**src/rtl/uart_rx_oversample.sv**
```systemverilog
// UART receiver driven by an 8x oversampling tick; mid-bit sampling, framing/overrun checks.
// Optional even-parity bit enabled by defining UART_RX_PARITY_EN.
module uart_rx_oversample #(
  parameter int unsigned DATA_BITS = 8
) (
  input  logic                 i_sys_clk,
  input  logic                 i_sys_rst_n,
  input  logic                 i_bclkx8,
  input  logic                 i_rxd,
  input  logic                 i_rd_ack,
  output logic [DATA_BITS-1:0] o_rx_data,
  output logic                 o_rdrf,
  output logic                 o_fe,
  output logic                 o_oe,
  output logic                 o_pe,
  output logic                 o_rx_busy
);

  localparam logic [3:0] LastIdx = 4'(DATA_BITS - 1);

  typedef enum logic [2:0] {
    StIdle,
    StStart,
    StData,
`ifdef UART_RX_PARITY_EN
    StParity,
`endif
    StStop
  } state_e;

  state_e               r_state;
  logic                 r_rxd_meta;
  logic                 r_rxd_s;
  logic                 r_bx8_q;
  logic                 r_armed;
  logic                 r_busy;
  logic [2:0]           r_cnt;
  logic [3:0]           r_idx;
  logic [DATA_BITS-1:0] r_shreg;
  logic [DATA_BITS-1:0] r_rx_data;
  logic                 r_rdrf;
  logic                 r_fe;
  logic                 r_oe;

  logic w_tick;
  logic w_sample;
  logic w_stop_tick;
  logic w_par_bad;
  logic w_good;

  // Synchronizer and tick edge register reset high so idle/high inputs cause no events.
  always_ff @(posedge i_sys_clk or negedge i_sys_rst_n) begin
    if (!i_sys_rst_n) begin
      r_rxd_meta <= 1'b1;
      r_rxd_s    <= 1'b1;
      r_bx8_q    <= 1'b1;
    end else begin
      r_rxd_meta <= i_rxd;
      r_rxd_s    <= r_rxd_meta;
      r_bx8_q    <= i_bclkx8;
    end
  end

  assign w_tick      = i_bclkx8 & ~r_bx8_q;
  assign w_sample    = w_tick & (r_cnt == 3'd7);
  assign w_stop_tick = w_sample & (r_state == StStop);

`ifdef UART_RX_PARITY_EN
  logic r_par;
  logic r_pe;
  assign w_par_bad = (^r_shreg) ^ r_par;
  assign o_pe      = r_pe;
`else
  assign w_par_bad = 1'b0;
  assign o_pe      = 1'b0;
`endif

  assign w_good = w_stop_tick & r_rxd_s & ~w_par_bad;

  always_ff @(posedge i_sys_clk or negedge i_sys_rst_n) begin
    if (!i_sys_rst_n) begin
      r_state <= StIdle;
      r_cnt   <= 3'd0;
      r_idx   <= 4'd0;
      r_shreg <= '0;
      r_armed <= 1'b0;
      r_busy  <= 1'b0;
`ifdef UART_RX_PARITY_EN
      r_par   <= 1'b0;
`endif
    end else if (w_tick) begin
      if (r_rxd_s) r_armed <= 1'b1;
      unique case (r_state)
        StIdle: begin
          if (r_armed && !r_rxd_s) begin
            r_state <= StStart;
            r_cnt   <= 3'd1;
            r_armed <= 1'b0;
            r_busy  <= 1'b1;
          end
        end
        StStart: begin
          if (r_rxd_s) begin
            r_state <= StIdle;
            r_cnt   <= 3'd0;
            r_busy  <= 1'b0;
          end else if (r_cnt == 3'd3) begin
            r_state <= StData;
            r_cnt   <= 3'd0;
            r_idx   <= 4'd0;
          end else begin
            r_cnt <= r_cnt + 3'd1;
          end
        end
        StData: begin
          r_cnt <= r_cnt + 3'd1;
          if (r_cnt == 3'd7) begin
            r_shreg <= {r_rxd_s, r_shreg[DATA_BITS-1:1]};
            r_idx   <= r_idx + 4'd1;
            if (r_idx == LastIdx) begin
`ifdef UART_RX_PARITY_EN
              r_state <= StParity;
`else
              r_state <= StStop;
`endif
            end
          end
        end
`ifdef UART_RX_PARITY_EN
        StParity: begin
          r_cnt <= r_cnt + 3'd1;
          if (r_cnt == 3'd7) begin
            r_par   <= r_rxd_s;
            r_state <= StStop;
          end
        end
`endif
        StStop: begin
          r_cnt <= r_cnt + 3'd1;
          if (r_cnt == 3'd7) begin
            r_state <= StIdle;
            r_busy  <= 1'b0;
            // A low stop bit means the line may be in break; wait for it to go high again.
            if (!r_rxd_s) r_armed <= 1'b0;
          end
        end
        default: r_state <= StIdle;
      endcase
    end
  end

  // rd_ack clears first; completion on the same edge overrides the flags it sets.
  always_ff @(posedge i_sys_clk or negedge i_sys_rst_n) begin
    if (!i_sys_rst_n) begin
      r_rx_data <= '0;
      r_rdrf    <= 1'b0;
      r_fe      <= 1'b0;
      r_oe      <= 1'b0;
`ifdef UART_RX_PARITY_EN
      r_pe      <= 1'b0;
`endif
    end else begin
      if (i_rd_ack) begin
        r_rdrf <= 1'b0;
        r_fe   <= 1'b0;
        r_oe   <= 1'b0;
`ifdef UART_RX_PARITY_EN
        r_pe   <= 1'b0;
`endif
      end
      if (w_stop_tick) begin
        if (!r_rxd_s) r_fe <= 1'b1;
`ifdef UART_RX_PARITY_EN
        if (w_par_bad) r_pe <= 1'b1;
`endif
        if (w_good) begin
          if (!r_rdrf || i_rd_ack) begin
            r_rx_data <= r_shreg;
            r_rdrf    <= 1'b1;
          end else begin
            r_oe <= 1'b1;
          end
        end
      end
    end
  end

  assign o_rx_data = r_rx_data;
  assign o_rdrf    = r_rdrf;
  assign o_fe      = r_fe;
  assign o_oe      = r_oe;
  assign o_rx_busy = r_busy;

endmodule

```
**config.mk**
```make
export PLATFORM = asap7
export DESIGN_NAME = uart_rx_oversample
export DESIGN_NICKNAME = d
export VERILOG_FILES = /design/src/rtl/uart_rx_oversample.sv
export SDC_FILE = /design/constraint.sdc
export NUM_CORES = 1
export LEC_CHECK = 0
export BUFFER_PORTS_ARGS = -buffer_cell BUFx2_ASAP7_75t_R
export CORE_MARGIN = 1.2
export CORE_UTILIZATION = 40
export CORNER = BC
export DETAILED_ROUTE_END_ITERATION = 7
export GPL_ROUTABILITY_DRIVEN = 0
export HOLD_SLACK_MARGIN = 2.0
export PLACE_DENSITY = 0.71
export SLEW_MARGIN = 0
export SYNTH_ARGS = -nofsm -noshare
export SYNTH_HDL_FRONTEND = slang
export SYNTH_SLANG_ARGS = --single-unit
```
**constraint.sdc**
```tcl
# times in ps, capacitances in fF
create_clock -name i_sys_clk -period 260 [get_ports i_sys_clk]
set_clock_uncertainty 5 [all_clocks]
set_input_delay 52 -clock i_sys_clk [delete_from_list [all_inputs] [get_ports i_sys_clk]]
set_output_delay 52 -clock i_sys_clk [all_outputs]
set_load 3 [all_outputs]
```
**asap7_excerpts/config.mk**
```make
# Excerpt of asap7/config.mk
# The design's config.mk overrides what is set with ?=.
export DONT_USE_CELLS          = *x1p*_ASAP7* *xp*_ASAP7*
export DONT_USE_CELLS          += SDF* ICG*
export IO_PLACER_H             ?= M4
export IO_PLACER_V             ?= M5
export MIN_ROUTING_LAYER       ?= M2
export MIN_CLK_ROUTING_LAYER   ?= M4
export MAX_ROUTING_LAYER       ?= M7
```
**asap7_excerpts/tech.lef**
```lef
# Excerpt of asap7/lef/asap7_tech_1x_201209.lef
LAYER M1
  TYPE ROUTING ;
  DIRECTION VERTICAL ;
  PITCH 0.036 ;
  WIDTH 0.018 ;
END M1
LAYER M2
  TYPE ROUTING ;
  DIRECTION HORIZONTAL ;
  WIDTH 0.018 ;
  PITCH 0.045 0.036 ;
END M2
LAYER M3
  TYPE ROUTING ;
  DIRECTION VERTICAL ;
  PITCH 0.036 ;
  WIDTH 0.018 ;
END M3
LAYER M4
  TYPE ROUTING ;
  DIRECTION HORIZONTAL ;
  PITCH 0.048 ;
  WIDTH 0.024 ;
END M4
LAYER M5
  TYPE ROUTING ;
  DIRECTION VERTICAL ;
  PITCH 0.048 ;
  WIDTH 0.024 ;
END M5
LAYER M6
  TYPE ROUTING ;
  DIRECTION HORIZONTAL ;
  PITCH 0.064 ;
  WIDTH 0.032 ;
END M6
LAYER M7
  TYPE ROUTING ;
  DIRECTION VERTICAL ;
  PITCH 0.064 ;
  WIDTH 0.032 ;
  TYPE ROUTING ;
  DIRECTION VERTICAL ;
END M7
# Excerpt of asap7/lef/asap7sc7p5t_28_R_1x_220121a.lef
SITE asap7sc7p5t
  CLASS CORE ;
  SIZE 0.054 BY 0.270 ;
END asap7sc7p5t
```
**asap7_excerpts/setRC.tcl**
```tcl
# Excerpt of asap7/setRC.tcl
# kohm/um and fF/um, for estimates until the routed wires are extracted.
set_layer_rc -layer M2 -resistance 4.62311E-02 -capacitance 1.84542E-01
set_layer_rc -layer M3 -resistance 3.63251E-02 -capacitance 1.53955E-01
set_layer_rc -layer M4 -resistance 2.03083E-02 -capacitance 1.89434E-01
set_layer_rc -layer M5 -resistance 1.93005E-02 -capacitance 1.71593E-01
set_layer_rc -layer M6 -resistance 1.18619E-02 -capacitance 1.76146E-01
set_layer_rc -layer M7 -resistance 1.25311E-02 -capacitance 1.47030E-01
set_wire_rc -signal -resistance 3.23151E-02 -capacitance 1.73323E-01
set_wire_rc -clock -resistance 5.13971E-02 -capacitance 1.44549E-01
```
**asap7_excerpts/cells.lib**
```liberty
/* An excerpt, not the whole library; the values are those that the flow read. Cells: for some kinds
   of gate, the type with the most total area after synthesis of the first run. It also covers part
   of the worst setup path after layout of the first run. Some of that path's arcs have their delay
   table, in full. All files have the units and conditions of the first. Everything else is left
   out. */
/* asap7/lib/NLDM/asap7sc7p5t_AO_RVT_FF_nldm_211120.lib.gz */
library (asap7sc7p5t_AO_RVT_FF_nldm_211120) {
  delay_model : table_lookup;
  capacitive_load_unit (1,ff);
  leakage_power_unit : "1pW";
  time_unit : "1ps";
  voltage_unit : "1V";
  nom_temperature : 0;
  nom_voltage : 0.77;
  operating_conditions (PVT_0P77V_0C) {
    process : 1;
    temperature : 0;
    voltage : 0.77;
  }
  cell (AOI21x1_ASAP7_75t_R) {
    area : 0.11664;
    leakage_power () {
      value : 80.7926;
    }
    pin (Y) {
      direction : output;
      function : "(!A1 * !B) + (!A2 * !B)";
      max_capacitance : 23.04;
    }
    pin (A1) {
      direction : input;
      capacitance : 1.23979;
    }
    pin (A2) {
      direction : input;
      capacitance : 1.08977;
    }
    pin (B) {
      direction : input;
      capacitance : 1.24162;
    }
  }
}
/* asap7/lib/NLDM/asap7sc7p5t_OA_RVT_FF_nldm_211120.lib.gz */
library (asap7sc7p5t_OA_RVT_FF_nldm_211120) {
  lu_table_template (delay_template_7x7_x1) {
    variable_1 : input_net_transition;
    variable_2 : total_output_net_capacitance;
  }
  cell (OA21x2_ASAP7_75t_R) {
    area : 0.10206;
    leakage_power () {
      value : 118.393;
    }
    pin (Y) {
      direction : output;
      function : "(A1 * B) + (A2 * B)";
      max_capacitance : 92.16;
      timing () {
        related_pin : "A2";
        timing_sense : positive_unate;
        timing_type : combinational;
        cell_rise (delay_template_7x7_x1) {
          index_1 ("5, 10, 20, 40, 80, 160, 320");
          index_2 ("1.44, 2.88, 5.76, 11.52, 23.04, 46.08, 92.16");
          values ( \
            "15.2143, 17.7537, 22.1247, 30.0631, 45.4002, 75.8248, 136.576", \
            "16.5926, 19.1316, 23.4977, 31.4478, 46.7988, 77.2226, 137.975", \
            "19.3188, 21.8512, 26.2193, 34.1652, 49.5141, 79.9477, 140.704", \
            "23.0486, 25.6471, 30.0836, 38.1596, 53.4996, 83.9296, 144.691", \
            "27.9889, 30.6304, 35.08, 43.1209, 58.5988, 89.0958, 149.844", \
            "34.1235, 36.9987, 41.5767, 49.6588, 64.9275, 95.4723, 156.282", \
            "41.4966, 44.7201, 49.645, 57.9895, 73.3779, 103.632, 164.604" \
          );
        }
      }
    }
    pin (A1) {
      direction : input;
      capacitance : 0.618357;
    }
    pin (A2) {
      direction : input;
      capacitance : 0.64849;
    }
    pin (B) {
      direction : input;
      capacitance : 0.636321;
    }
  }
}
/* asap7/lib/NLDM/asap7sc7p5t_SIMPLE_RVT_FF_nldm_211120.lib.gz */
library (asap7sc7p5t_SIMPLE_RVT_FF_nldm_250407) {
  lu_table_template (delay_template_7x7) {
    variable_1 : input_net_transition;
    variable_2 : total_output_net_capacitance;
  }
  cell (AND2x2_ASAP7_75t_R) {
    area : 0.08748;
    cell_leakage_power : 91.3895;
    leakage_power () {
      value : 91.3895;
    }
    pin (Y) {
      direction : output;
      function : "(A * B)";
      max_capacitance : 92.16;
    }
    pin (A) {
      direction : input;
      capacitance : 0.565527;
    }
    pin (B) {
      direction : input;
      capacitance : 0.577011;
    }
  }
  cell (NAND2x1_ASAP7_75t_R) {
    area : 0.08748;
    cell_leakage_power : 73.0228;
    leakage_power () {
      value : 73.0228;
    }
    pin (Y) {
      direction : output;
      function : "(!A) + (!B)";
      max_capacitance : 46.08;
    }
    pin (A) {
      direction : input;
      capacitance : 1.07898;
    }
    pin (B) {
      direction : input;
      capacitance : 1.08055;
    }
  }
  cell (OR3x2_ASAP7_75t_R) {
    area : 0.10206;
    pin (Y) {
      direction : output;
      function : "(A) + (B) + (C)";
      max_capacitance : 92.16;
      timing () {
        related_pin : "B";
        timing_sense : positive_unate;
        timing_type : combinational;
        cell_fall (delay_template_7x7) {
          index_1 ("5, 10, 20, 40, 80, 160, 320");
          index_2 ("1.44, 2.88, 5.76, 11.52, 23.04, 46.08, 92.16");
          values ( \
            "23.9023, 26.8267, 31.5432, 39.4717, 53.6361, 80.7003, 134.334", \
            "24.965, 27.8852, 32.607, 40.5387, 54.7085, 81.7863, 135.418", \
            "27.2098, 30.1221, 34.8466, 42.7785, 56.9524, 84.0419, 137.67", \
            "31.377, 34.3458, 39.1263, 47.0778, 61.2802, 88.3873, 141.991", \
            "37.87, 40.9262, 45.8467, 53.9963, 68.4202, 95.6369, 149.232", \
            "48.1023, 51.3454, 56.4928, 64.7899, 79.3269, 106.657, 160.408", \
            "64.4479, 68.0027, 73.5497, 82.2485, 97.0238, 124.364, 178.1" \
          );
        }
      }
    }
    pin (A) {
      direction : input;
      capacitance : 0.654571;
    }
    pin (B) {
      direction : input;
      capacitance : 0.613134;
    }
    pin (C) {
      direction : input;
      capacitance : 0.643408;
    }
  }
}
/* asap7/lib/NLDM/asap7sc7p5t_SEQ_RVT_FF_nldm_220123.lib */
library (asap7sc7p5t_SEQ_RVT_FF_nldm_220123) {
  cell (DFFASRHQNx1_ASAP7_75t_R) {
    area : 0.37908;
    leakage_power () {
      value : 190.671;
    }
    pin (QN) {
      direction : output;
      function : "IQN";
      max_capacitance : 46.08;
    }
    pin (CLK) {
      direction : input;
      capacitance : 0.503152;
    }
    pin (D) {
      direction : input;
      capacitance : 0.623429;
    }
    pin (RESETN) {
      direction : input;
      capacitance : 0.802909;
    }
    pin (SETN) {
      direction : input;
      capacitance : 1.16446;
    }
    ff (IQN,IQNN) {
      clear : "!SETN";
      clocked_on : "CLK";
      next_state : "!D";
      preset : "!RESETN";
    }
  }
}
```
## After elaboration in Yosys (flattened, before gate mapping)

Cells that the tools add are included.

| storage, ports and cells | value |
|---|---|
| register bits | 34 |
| input bits | 5 |
| output and inout port bits | 13 |
| logic and storage cells | 83 |

| operators by class | value |
|---|---|
| add/subtract/negate cells | 2 |
| eq/ne operators | 14 |
| mux-type cells | 34 |
| bitwise operators | 5 |
| reduce and logical (&&, ||, !) cells | 15 |

Operators by type and width:

| cell | count |
|---|---|
| 3-bit two-way mux | 8 |
| 1-bit two-way mux | 18 |
| 4-bit two-way mux | 3 |
| 2-bit != test (second input constant) | 6 |
| 3-bit one-hot mux with 4 select lines | 1 |
| 5-bit AND reduction | 2 |
| 3-bit by 2-bit equality test with 1-bit output (second input constant) | 3 |
| 3-bit one-hot mux with 3 select lines | 1 |
| 3-bit AND reduction | 3 |
| 4-bit one-hot mux with 2 select lines | 1 |
| 6-bit AND reduction | 1 |
| 3-bit nonzero test | 2 |
| 4-bit by 1-bit adder with 4-bit output (second input constant) | 1 |
| 1-bit AND | 4 |
| 4-bit by 3-bit equality test with 1-bit output (second input constant) | 1 |
| 3-bit by 1-bit adder with 3-bit output (second input constant) | 1 |
| 3-bit by 1-bit equality test with 1-bit output (second input constant) | 1 |
| 3-bit equality test (second input constant) | 1 |
| 3-bit logical NOT | 1 |
| 3-bit != test (second input constant) | 1 |
| 1-bit one-hot mux with 3 select lines | 1 |
| 1-bit logical NOT | 2 |
| 2-bit by 1-bit != test with 1-bit output (second input constant) | 1 |
| 1-bit one-hot mux with 2 select lines | 1 |
| 5 further kinds | 5 |

## Logic depth before layout (Yosys ltp)

Gate-level depths: netlist of the first run.

| depth | value |
|---|---|
| depth in word-level cells | 7 |
| depth in mapped cells | 7 |
| gate-level depth less buffers | 5 |

## Worst setup path after synthesis of the first run

Ideal clock, no wire load.

| timing path | value |
|---|---|
| kind | flip-flop to flip-flop |
| start | register r_cnt[2] |
| end | register r_rx_data[0], in the netlist o_rx_data[0] |
| setup time | 14.7 ps |
| arrival | 191.0 ps |
| required time | 240.3 ps |
| path slack | 49.3 ps |
| cell stages (with the launch flop) | 6 |
| buffers on the path | 1 |
| period minus slack after synthesis | 210.7 ps |
| cell sequence | DFFASRHQNx1 > OR5x1 > OR3x2 > AOI21x1 > BUFx6f > OA21x2 |

| between the ends | value |
|---|---|
| longest elaborated chain between the ends | 5 |

RTL lines:

| element | line | source |
|---|---|---|
| start, declared | 37 | `logic [2:0] r_cnt;` |
| start signal, assigned | 112 | `r_cnt <= r_cnt + 3'd1;` |
| start signal, assigned | 116 | `r_cnt <= r_cnt + 3'd1;` |
| start signal, assigned | 139 | `r_cnt <= r_cnt + 3'd1;` |
| 3-bit equality test (*) | 65 | `assign w_sample = w_tick & (r_cnt == 3'd7);` |
| 1-bit AND (*) | 65 |  |
| 1-bit AND (*) | 66 | `assign w_stop_tick = w_sample & (r_state == StStop);` |
| 1-bit AND | 78 | `assign w_good = w_stop_tick & r_rxd_s & ~w_par_bad;` |
| 3-bit AND reduction (no line) (*) | n/a |  |
| end signal, assigned | 178 | `r_rx_data <= r_shreg;` |
| end, declared | 40 | `logic [DATA_BITS-1:0] r_rx_data;` |

Mark *: on every way between the ends. The rest lies on a longest branch, timed or not.
A chain may end at the register's enable or synchronous reset.

## Worst setup path after layout of the first run

| timing path | value |
|---|---|
| start | register r_state[1] |
| end | register r_rx_data[2], in the netlist o_rx_data[2] |

| between the ends | value |
|---|---|
| longest elaborated chain between the ends | 4 |

RTL lines:

| element | line | source |
|---|---|---|
| start, declared | 31 | `state_e r_state;` |
| start signal, assigned | 82 | `r_state <= StIdle;` |
| start signal, assigned | 96 | `r_state <= StStart;` |
| start signal, assigned | 104 | `r_state <= StIdle;` |
| 3-bit by 2-bit equality test with 1-bit output (*) | 66 |  |
| 1-bit AND (*) | 66 |  |
| 1-bit AND | 78 |  |
| 3-bit AND reduction (no line) (*) | n/a |  |

Marks and branches as above.

## Cells and area after synthesis of the first run, for the excerpt's cell types

Instances and area:

| cell | count | area (um^2) |
|---|---|---|
| DFFASRHQNx1 | 33 | 12.510 |
| AOI21x1 | 15 | 1.750 |
| OA21x2 | 16 | 1.633 |
| NAND2x1 | 15 | 1.312 |
| AND2x2 | 13 | 1.137 |
| OR3x2 | 1 | 0.102 |
| types not in the excerpt (22) | 68 | 5.613 |
| all cells | 161 | 24.057 |

## Slew, load and delay along the final worst setup path of the first run

Loads are pin plus wire capacitance. Wire resistance can move a delay away from a plain table lookup.

| start of the path | value |
|---|---|
| kind | flip-flop to flip-flop |
| clock arrival at the launching flip-flop | 37.1 ps |

Arcs:

| cell | arc | edge in and out | wire delay to the input (ps) | input slew (ps) | fanout | output load (fF) | cell delay (ps) |
|---|---|---|---|---|---|---|---|
| DFFASRHQNx1 | CLK to QN | rise to fall | 0.0 | 23.4 | 9 | 6.80 | 64.0 |
| OR5x1 | A to Y | fall to fall | 0.8 | 47.0 | 3 | 2.36 | 41.1 |
| OR3x2 | B to Y | fall to fall | 0.2 | 20.9 | 3 | 3.61 | 31.4 |
| AOI21x1 | B to Y | fall to rise | 0.3 | 16.5 | 16 | 14.95 | 45.5 |
| OA21x2 | A2 to Y | rise to rise | 4.4 | 96.5 | 1 | 0.74 | 27.9 |

| end of the path | value |
|---|---|
| arrival | 252.6 ps |
| required time | 280.6 ps |
| path slack | 28.0 ps |

==> metrics.csv, run 1 <==
metric,value,unit
status,"complete, no violations",
worstPathMaxFanout,16,
reg2reg_to,o_rx_data[2]$_DFFE_PN0P_,
synth_xor_area_frac,0,
grt_util_m2,0.1024,
hp-class,input port to register,
vias_per_cell,5.472,
seq_area_frac_synth,0.5200,
cts_buffers,5,
cp-end-kind,register,
layout_worst_path_cycle_share,0.8923,
grt_util_m3,0.08277,
reg2regPathDepth,4,
grt_max_degree,34,
finalWirelength,347,um
slew_viol_final,0,
placement.io_buffers,16,
setup_ws,27.99,ps
core_area,57.97,um2
die_h,10.16,um
startpoint_type,register,
routed-via-count,1472,
maxCapViolations,0,
yosys.area.top_type_share,0.5200,
drive_above_1_share,0.2817,
synth_simple_gate_area_share,0.1824,
synth_area_per_cell,0.1494,um2
r2r-start,r_state[1]$_DFFE_PN0P_,
clk_latency,38,ps
area_delta_synth_final,18.85,%
ctsResizeCount,0,
power_density,22260,nW/um2
endpoint,o_rx_data[2]$_DFFE_PN0P_,
clockRootBuffer,BUFx2,
top_usage_layer,M2,
die_w,10.16,um
synth_comb_area_leader,compound AO/OA/AOI/OAI gates,
cts-hold-fix-buffers,0,
synthCells,161,
dieArea,103.1,um2
placementRows,28,
route.detailed.drc,0,
mostFrequentLayoutCells,"DFFASRHQNx1 (33), TIEHIx1 (33), INVx1 (22)",
cts_buffer_depth,2,
max_slew.worst_pin.slew,109.8,ps
synthAdderAreaFrac,0,
relSlewSlack,0.6568,
period_needed,232.0,ps
cts_sinks,33,
grt_overflow,0,
drtPass1Iterations,3,
final_cells,269,
p_leak,13.92,nW
p_total,0.0006363,W
setup_violations,0,
ys_seq_elements,33,
final-hold-violation-count,0,
tns,0,ps
reg2reg_setup_slack,28,ps
vdd_ir_drop_max,3.784,mV
crit_type,register to register,
ant_nets,0,
cts_tree,built,
synth_area_leaders,"DFFASRHQNx1 (52%), AOI21x1 (7.3%), OA21x2 (6.8%)",
timing.hold.ws,5.461,ps
clk_pin_slew,23,ps
first_iter_violations,48,
yosysUniqueCellTypes,28,
p_int,0.0003881,W
grt_usage,0.04512,
antennaDiodeCount,0,
post-dp-hpwl,258.9,um
power_switching_share,0.3900,
io-pin-count,18,
required,281,ps
synth_area,24.06,um2
clkPwrFrac,0.196,
combinationalPowerShare,0.381,
start_util,0.4150,
grt_pass1_vias,1399,
dp_cells,261,
grt_setup_unrepaired,false,
yosysWarningCount,1,
post-cts-setup-buffer-count,0,
fmaxAchievable,4310,MHz
p_sw,0.0002482,W
grt_pass1_wl,598,um
nNetsFinal,217,
synth_top_area_cell,DFFASRHQNx1,
cp-startpoint,r_state[1]$_DFFE_PN0P_,
m4_usage,0.02043,
htree_levels,2,
pre_cts_ws,34.03,ps
wire_per_inst,1.290,um
cp.arrival,253,ps
synth-compound-area-share,0.2261,
p_seq_frac,0.423,
worst max-delay path, stage by stage, from the launching register on:
cell and delay [ps]:
DFFASRHQNx1 64, OR5x1 41, OR3x2 31, AOI21x1 45, OA21x2 28
kinds of logic after synthesis:
family,after synthesis
AOI/OAI and AO/OA,48
and+or+nand+nor,49
buffers and inverters,29
DFF,33
other,2
final cells by class:
class	instances	area [um2]
clock buffer	6	0.5978
sequential	33	12.51
fill	315	29.38
timing repair buffer	19	1.429
multi-input combinational	97	9.827
tap	56	1.633
clock inverter	2	0.1458
inverter	22	0.9623
tie	34	1.487
synth_stat cells, drive strengths merged:
| cell type | n |
|---|---|
| AOI211 | 1 |
| OR2 | 1 |
| AOI21 | 15 |
| OAI22 | 3 |
| OR3 | 5 |
| AOI22 | 1 |
| OA211 | 1 |
| AND3 | 4 |
| NAND2 | 15 |
| AO32 | 1 |
| DFFASRHQN | 33 |
| BUF | 7 |
| OAI21 | 3 |
| OA22 | 1 |
| AO22 | 1 |
| NOR2 | 6 |
| OR5 | 1 |
| TIELO | 1 |
| AND2 | 13 |
| INV | 22 |
| AND4 | 1 |
| OA21 | 16 |
| OR4 | 3 |
| AO21 | 5 |
| TIEHI | 1 |
power by group through the flow:
stage	registers [W]	logic (W)	clock network [W]
2_1_floorplan	0.000266	0.000219	0
3_3_place_gp	0.000273	0.000243	0
3_5_place_dp	0.000274	0.000243	0
4_1_cts	0.000269	0.000244	0.000127
5_1_grt	0.000273	0.000256	0.000132
6_report	0.000269	0.000243	0.000125
registers in the layout (all words and copies together) (netlist names):
name / flops
r_rxd_meta: 1
r_state: 2
o_rdrf: 1
r_shreg: 8
r_rxd_s: 1
r_armed: 1
r_idx: 4
o_fe: 1
r_bx8_q: 1
r_cnt: 3
o_rx_busy: 1
o_rx_data: 8
o_oe: 1
per-layer routing:
layer  wire length [um]  up-vias  part of all wire
M7                    0        -                 0
M6                    0        0                 0
M5                   12        0             0.035
M4                   36       13              0.10
M3                  157       60              0.45
M2                  141      802              0.41
M1                    -      597                 -
worst min-delay path by stage:
stage	start	to	slack, ps	cells after the start
detailed placement	r_rxd_meta$_DFF_PN1_	r_rxd_s$_DFF_PN1_	27	1
global route	i_rxd	r_rxd_meta$_DFF_PN1_	2	1
CTS	i_rxd	r_rxd_meta$_DFF_PN1_	4	1
floorplan	i_sys_rst_n	r_bx8_q$_DFF_PN1_	21	0
finish	i_rxd	r_rxd_meta$_DFF_PN1_	5	1
global placement	r_rxd_meta$_DFF_PN1_	r_rxd_s$_DFF_PN1_	26	1
stage by stage:
stage               cell area, um2    util
floorplan                    25.46       -
global placement             27.85  0.4804
detailed placement           27.85  0.4804
CTS                          28.59  0.4932
global route                 28.59  0.4932
finish                       28.59  0.4932
(Power assumes the default switching activity.)
==> run 2: changes to the inputs <==
ABC_AREA = 1   (was not set)
PLACE_DENSITY = 0.7   (was 0.71)
==> metrics.csv, run 2 <==
metric,value,unit
grt_max_degree,19,
cp.arrival,229,ps
setup_violations,0,
clk_pin_slew,25,ps
maxCapViolations,0,
clockRootBuffer,BUFx2,
grt_overflow,0,
first_iter_violations,40,
die_h,10.60,um
fill_cells,355,
core_area,63.85,um2
cts_sinks,33,
wire_per_inst,1.419,um
antennaDiodeCount,0,
synthCells,181,
placement.io_buffers,16,
mostFrequentLayoutCells,"DFFASRHQNx1 (33), TIEHIx1 (33), INVx1 (25)",
layout_worst_path_cycle_share,0.8023,
cts-hold-fix-buffers,0,
cts_buffers,5,
vdd_ir_drop_max,5.010,mV
final_cells,291,
slew_viol_final,0,
seq_area_frac_synth,0.4648,
multi_input_area,12.04,um2
dr_wl_m4,30,um
register_area,12.51,um2
cts_tree,built,
route.m3.wl,196,um
relSlewSlack,0.7568,
area_delta_synth_final,15.87,%
grt_pass1_vias,1549,
tns,0,ps
nNetsFinal,237,
start_util,0.4216,
dieArea,112.4,um2
synth_area,26.92,um2
route.detailed.drc,0,
ys.flop_type,DFFASRHQNx1,
grt_setup_unrepaired,false,
drtPass1Iterations,4,
required,281,ps
yosysWarningCount,1,
cts_buffer_depth,2,
post-dp-hpwl,321.8,um
placementRows,29,
io-pin-count,18,
crit_type,register to register,
p_leak,15.28,nW
period_needed,208.6,ps
grt_pass1_wl,708,um
yosys.area.top_type_share,0.4648,
yosysMostFrequentCell,DFFASRHQNx1,
worstPathMaxFanout,9,
final-hold-violation-count,0,
ant_nets,0,
synth_area_leaders,"DFFASRHQNx1 (46%), OAI21x1 (8.2%), NAND2x1 (5.9%)",
routed-via-count,1672,
htree_levels,2,
async_flop_share,1.000,
synth_area_per_cell,0.1487,um2
ctsResizeCount,0,
synth_common_cells,"DFFASRHQNx1 (33), INVx1 (25), OAI21x1 (19)",
max_slew.worst_pin.slew,77.84,ps
grt_usage,0.04835,
finalWirelength,413,um
drive_above_1_share,0.2318,
dp_cells,283,
ys_seq_elements,33,
yosysUniqueCellTypes,29,
cp-end-kind,register,
reg2regPathDepth,5,
min_path_cells,1,
startpoint_type,register,
vias_per_cell,5.746,
clk_latency,38,ps
routedLengthm2,171,um
power_density,27450,nW/um2
post-cts-setup-buffer-count,0,
status,"complete, no violations",
synth_top_area_cell,DFFASRHQNx1,
hp-class,input port to register,
fmaxAchievable,4794,MHz
die_w,10.60,um
run 2: critical path, stage by stage (launching register included):
cell         delay, ps
DFFASRHQNx1         75
NOR2x2              30
NAND2x2             28
NOR2x2              12
OA21x2              27
OAI21x1             13
run 2: layer usage:
metal	up-vias	share of wire	global-route usage
M1	648	-	-
M2	935	0.41	0.1117
M3	73	0.47	0.09063
M4	16	0.073	0.01877
M5	0	0.034	0.01609
M6	0	0	0
M7	-	0	0
run 2: worst paths after layout:
kind                                        start  slack (ps)                  endpoint
max in group asynchronous             i_sys_rst_n         184            o_oe$_DFF_PN0_
hold / removal                              i_rxd           6      r_rxd_meta$_DFF_PN1_
hold reg to reg              r_rxd_meta$_DFF_PN1_          27         r_rxd_s$_DFF_PN1_
min in group asynchronous             i_sys_rst_n          15    r_shreg[3]$_DFFE_PN0P_
setup / recovery           r_state[1]$_DFFE_PN0P_          51  o_rx_data[3]$_DFFE_PN0P_
setup reg to reg           r_state[1]$_DFFE_PN0P_          51  o_rx_data[3]$_DFFE_PN0P_
run 2: area by class of cell:
type	count	area share
flip-flops and latches	33	0.4011
clock inverters	2	0.005143
inverters	31	0.04815
clock buffers	6	0.01730
multi-input cells	110	0.3862
repair buffers	17	0.04021
tie cells	34	0.04769
well taps	58	0.05423
run 2: through the flow:
step                      cell area [um2]    util  setup slack, ps  hold slack (ps)  power (W)
after CTS                           31.19  0.4885            53.81            5.242  0.0008609
after global placement              30.49  0.4775            59.25            26.70  0.0007442
final                               31.19  0.4885            51.39            6.189  0.0008560
after detailed placement            30.49  0.4775            56.93            27.02  0.0007477
after floorplan                     28.31       -            80.92            21.21  0.0007057
after global routing                31.19  0.4885            46.01            3.575  0.0008899
run 2: power breakdown:
part           switching [W]  total (W)  internal (W)
clock network      0.0000694   0.000117     0.0000478
logic               0.000218   0.000368      0.000150
registers          0.0000945   0.000371      0.000276
run 2: cell families (layout without fill, tap and decap cells):
logic type,count (synthesis),count (layout),share of synthesized area
simple gates,63,63,0.2514
compound gates,45,45,0.1842
buf+inv,36,56,0.08451
flops,33,33,0.4648
other cells,2,34,0.003250
xor+xnor,2,2,0.01192
==> run 3: changes to the inputs <==
ABC_AREA = 0   (was 1)
PLACE_DENSITY = 0.73   (was 0.7)
clock period = 180 ps   (was 260 ps; I/O delays follow)
==> metrics.csv, run 3 (same netlist as run 1, synthesis figures left out) <==
metric,value,unit
status,"complete, no violations",
placementRows,28,
ant_nets,0,
drtPass1Iterations,4,
vdd_ir_drop_max,5.693,mV
cts_buffer_depth,2,
fmaxAchievable,5580,MHz
reg2reg_setup_slack,0.8,ps
grt_max_degree,34,
setup_violations,0,
core_area,57.97,um2
clk_pin_slew,26,ps
hp-class,input port to async pin,
reg2regPathDepth,5,
post-dp-hpwl,288.9,um
maxCapViolations,0,
relSlewSlack,0.6469,
grt_setup_unrepaired,true,
placed_area,29.17,um2
clk_latency,39,ps
area_delta_synth_final,27.52,%
route.detailed.drc,0,
htree_levels,2,
grt_pass1_wl,674,um
first_iter_violations,20,
crit_type,register to register,
grt_usage,0.05027,
layout_worst_path_cycle_share,0.9956,
grt_pass1_vias,1547,
drive_above_1_share,0.3702,
io-pin-count,18,
fill_cells,317,
cts_tree,built,
period_needed,179.2,ps
die_h,10.16,um
startpoint_type,register,
cp.arrival,201,ps
final-hold-violation-count,0,
slew_viol_final,0,
design_area,30.68,um2
power_density,31640,nW/um2
cp-end-kind,register,
cts_buffers,5,
r2r-start,r_state[1]$_DFFE_PN0P_,
finalWirelength,387,um
die_w,10.16,um
nNetsFinal,239,
grt_overflow,0,
dieArea,103.1,um2
wire_per_inst,1.330,um
routed-via-count,1645,
vias_per_cell,5.653,
start_util,0.4150,
mostFrequentLayoutCells,"DFFASRHQNx1 (33), TIEHIx1 (33), BUFx2 (26)",
dp_cells,274,
worstPathMaxFanout,8,
p_leak,16.20,nW
timing.hold.ws,7.780,ps
max_slew.worst_pin.slew,113.0,ps
placement.io_buffers,16,
reg2reg_to,o_rx_data[5]$_DFFE_PN0P_,
clockRootBuffer,BUFx2,
required,202,ps
p_total,0.0009705,W
antennaDiodeCount,0,
final_cells,291,
cts_sinks,33,
## run 3: changes by cell type in the layout (fill, tap and decap cells not counted), moves of 5 or more
cell / delta
AND2x2: +12
NOR2x2: -5
BUFx2: +5
OR4x1: -6
NOR2x1: -6
OA21x2: +10
OAI21x1: -16
AOI21x1: +5
BUFx3: +15
NAND2x2: -5
## run 3: final cells by class
class                      instances  area [um2]  share of cell area
tie                               34       1.487             0.04848
timing repair buffer              41       3.514              0.1145
multi-input combinational         97       9.929              0.3237
clock inverter                     3      0.2624            0.008555
tap                               56       1.633             0.05323
inverter                          22      0.9769             0.03184
clock buffer                       5      0.3645             0.01188
sequential                        33       12.51              0.4078
## run 3: stage by stage
| stage | util | setup slack, ps | setup TNS [ps] |
|---|---|---|---|
| finish | 0.5292 | 0.7983 | 0 |
| global route | 0.5292 | -2.273 | -16.28 |
| CTS | 0.5257 | 0.9675 | 0 |
| detailed placement | 0.5033 | -0.1435 | -0.3511 |
| global placement | 0.5033 | 2.169 | 0 |
| floorplan | - | -30.70 | -245.6 |
## run 3: worst max-delay path by stage
| stage | from | end | cells past startpoint |
|---|---|---|---|
| detailed placement | r_cnt[2]$_DFFE_PN0P_ | o_rx_data[2]$_DFFE_PN0P_ | 5 |
| CTS | r_cnt[2]$_DFFE_PN0P_ | o_rx_data[2]$_DFFE_PN0P_ | 5 |
| finish | r_state[1]$_DFFE_PN0P_ | o_rx_data[5]$_DFFE_PN0P_ | 5 |
| floorplan | r_cnt[2]$_DFFE_PN0P_ | o_rx_data[0]$_DFFE_PN0P_ | 5 |
| global route | r_state[1]$_DFFE_PN0P_ | o_rx_data[3]$_DFFE_PN0P_ | 5 |
| global placement | r_cnt[2]$_DFFE_PN0P_ | o_rx_data[2]$_DFFE_PN0P_ | 5 |
## run 3: worst max-delay path, cell delays in order (launching register included)
cell,delay [ps]
DFFASRHQNx1,47
OR5x1,38
OR3x2,27
AOI21x1,16
BUFx6f,18
OA21x2,16
## run 3: routing by layer
| metal | GRT usage | routed length (um) |
|---|---|---|
| M7 | 0 | 0 |
| M6 | 0 | 0 |
| M5 | 0.01624 | 11 |
| M4 | 0.01923 | 35 |
| M3 | 0.1000 | 189 |
| M2 | 0.1101 | 150 |
## run 3: power by group
part / total, W / switching, W / internal, W
combinational: 0.000456 / 0.000237 / 0.000219
sequential: 0.000358 / 0.0000407 / 0.000317
clock: 0.000157 / 0.000108 / 0.0000492
total: 0.000971 / 0.000385 / 0.000585
## run 3: repair_timing
action | 4_1_cts | 5_1_grt
pin swaps | 2 | 5
setup buffers | 1 | 2
endpoints found under the hold margin | 5 | 0
endpoints found under the setup margin | 17 | 20
resized for setup | 4 | 2
gates cloned | 1 | 0
hold buffers | 5 | 0
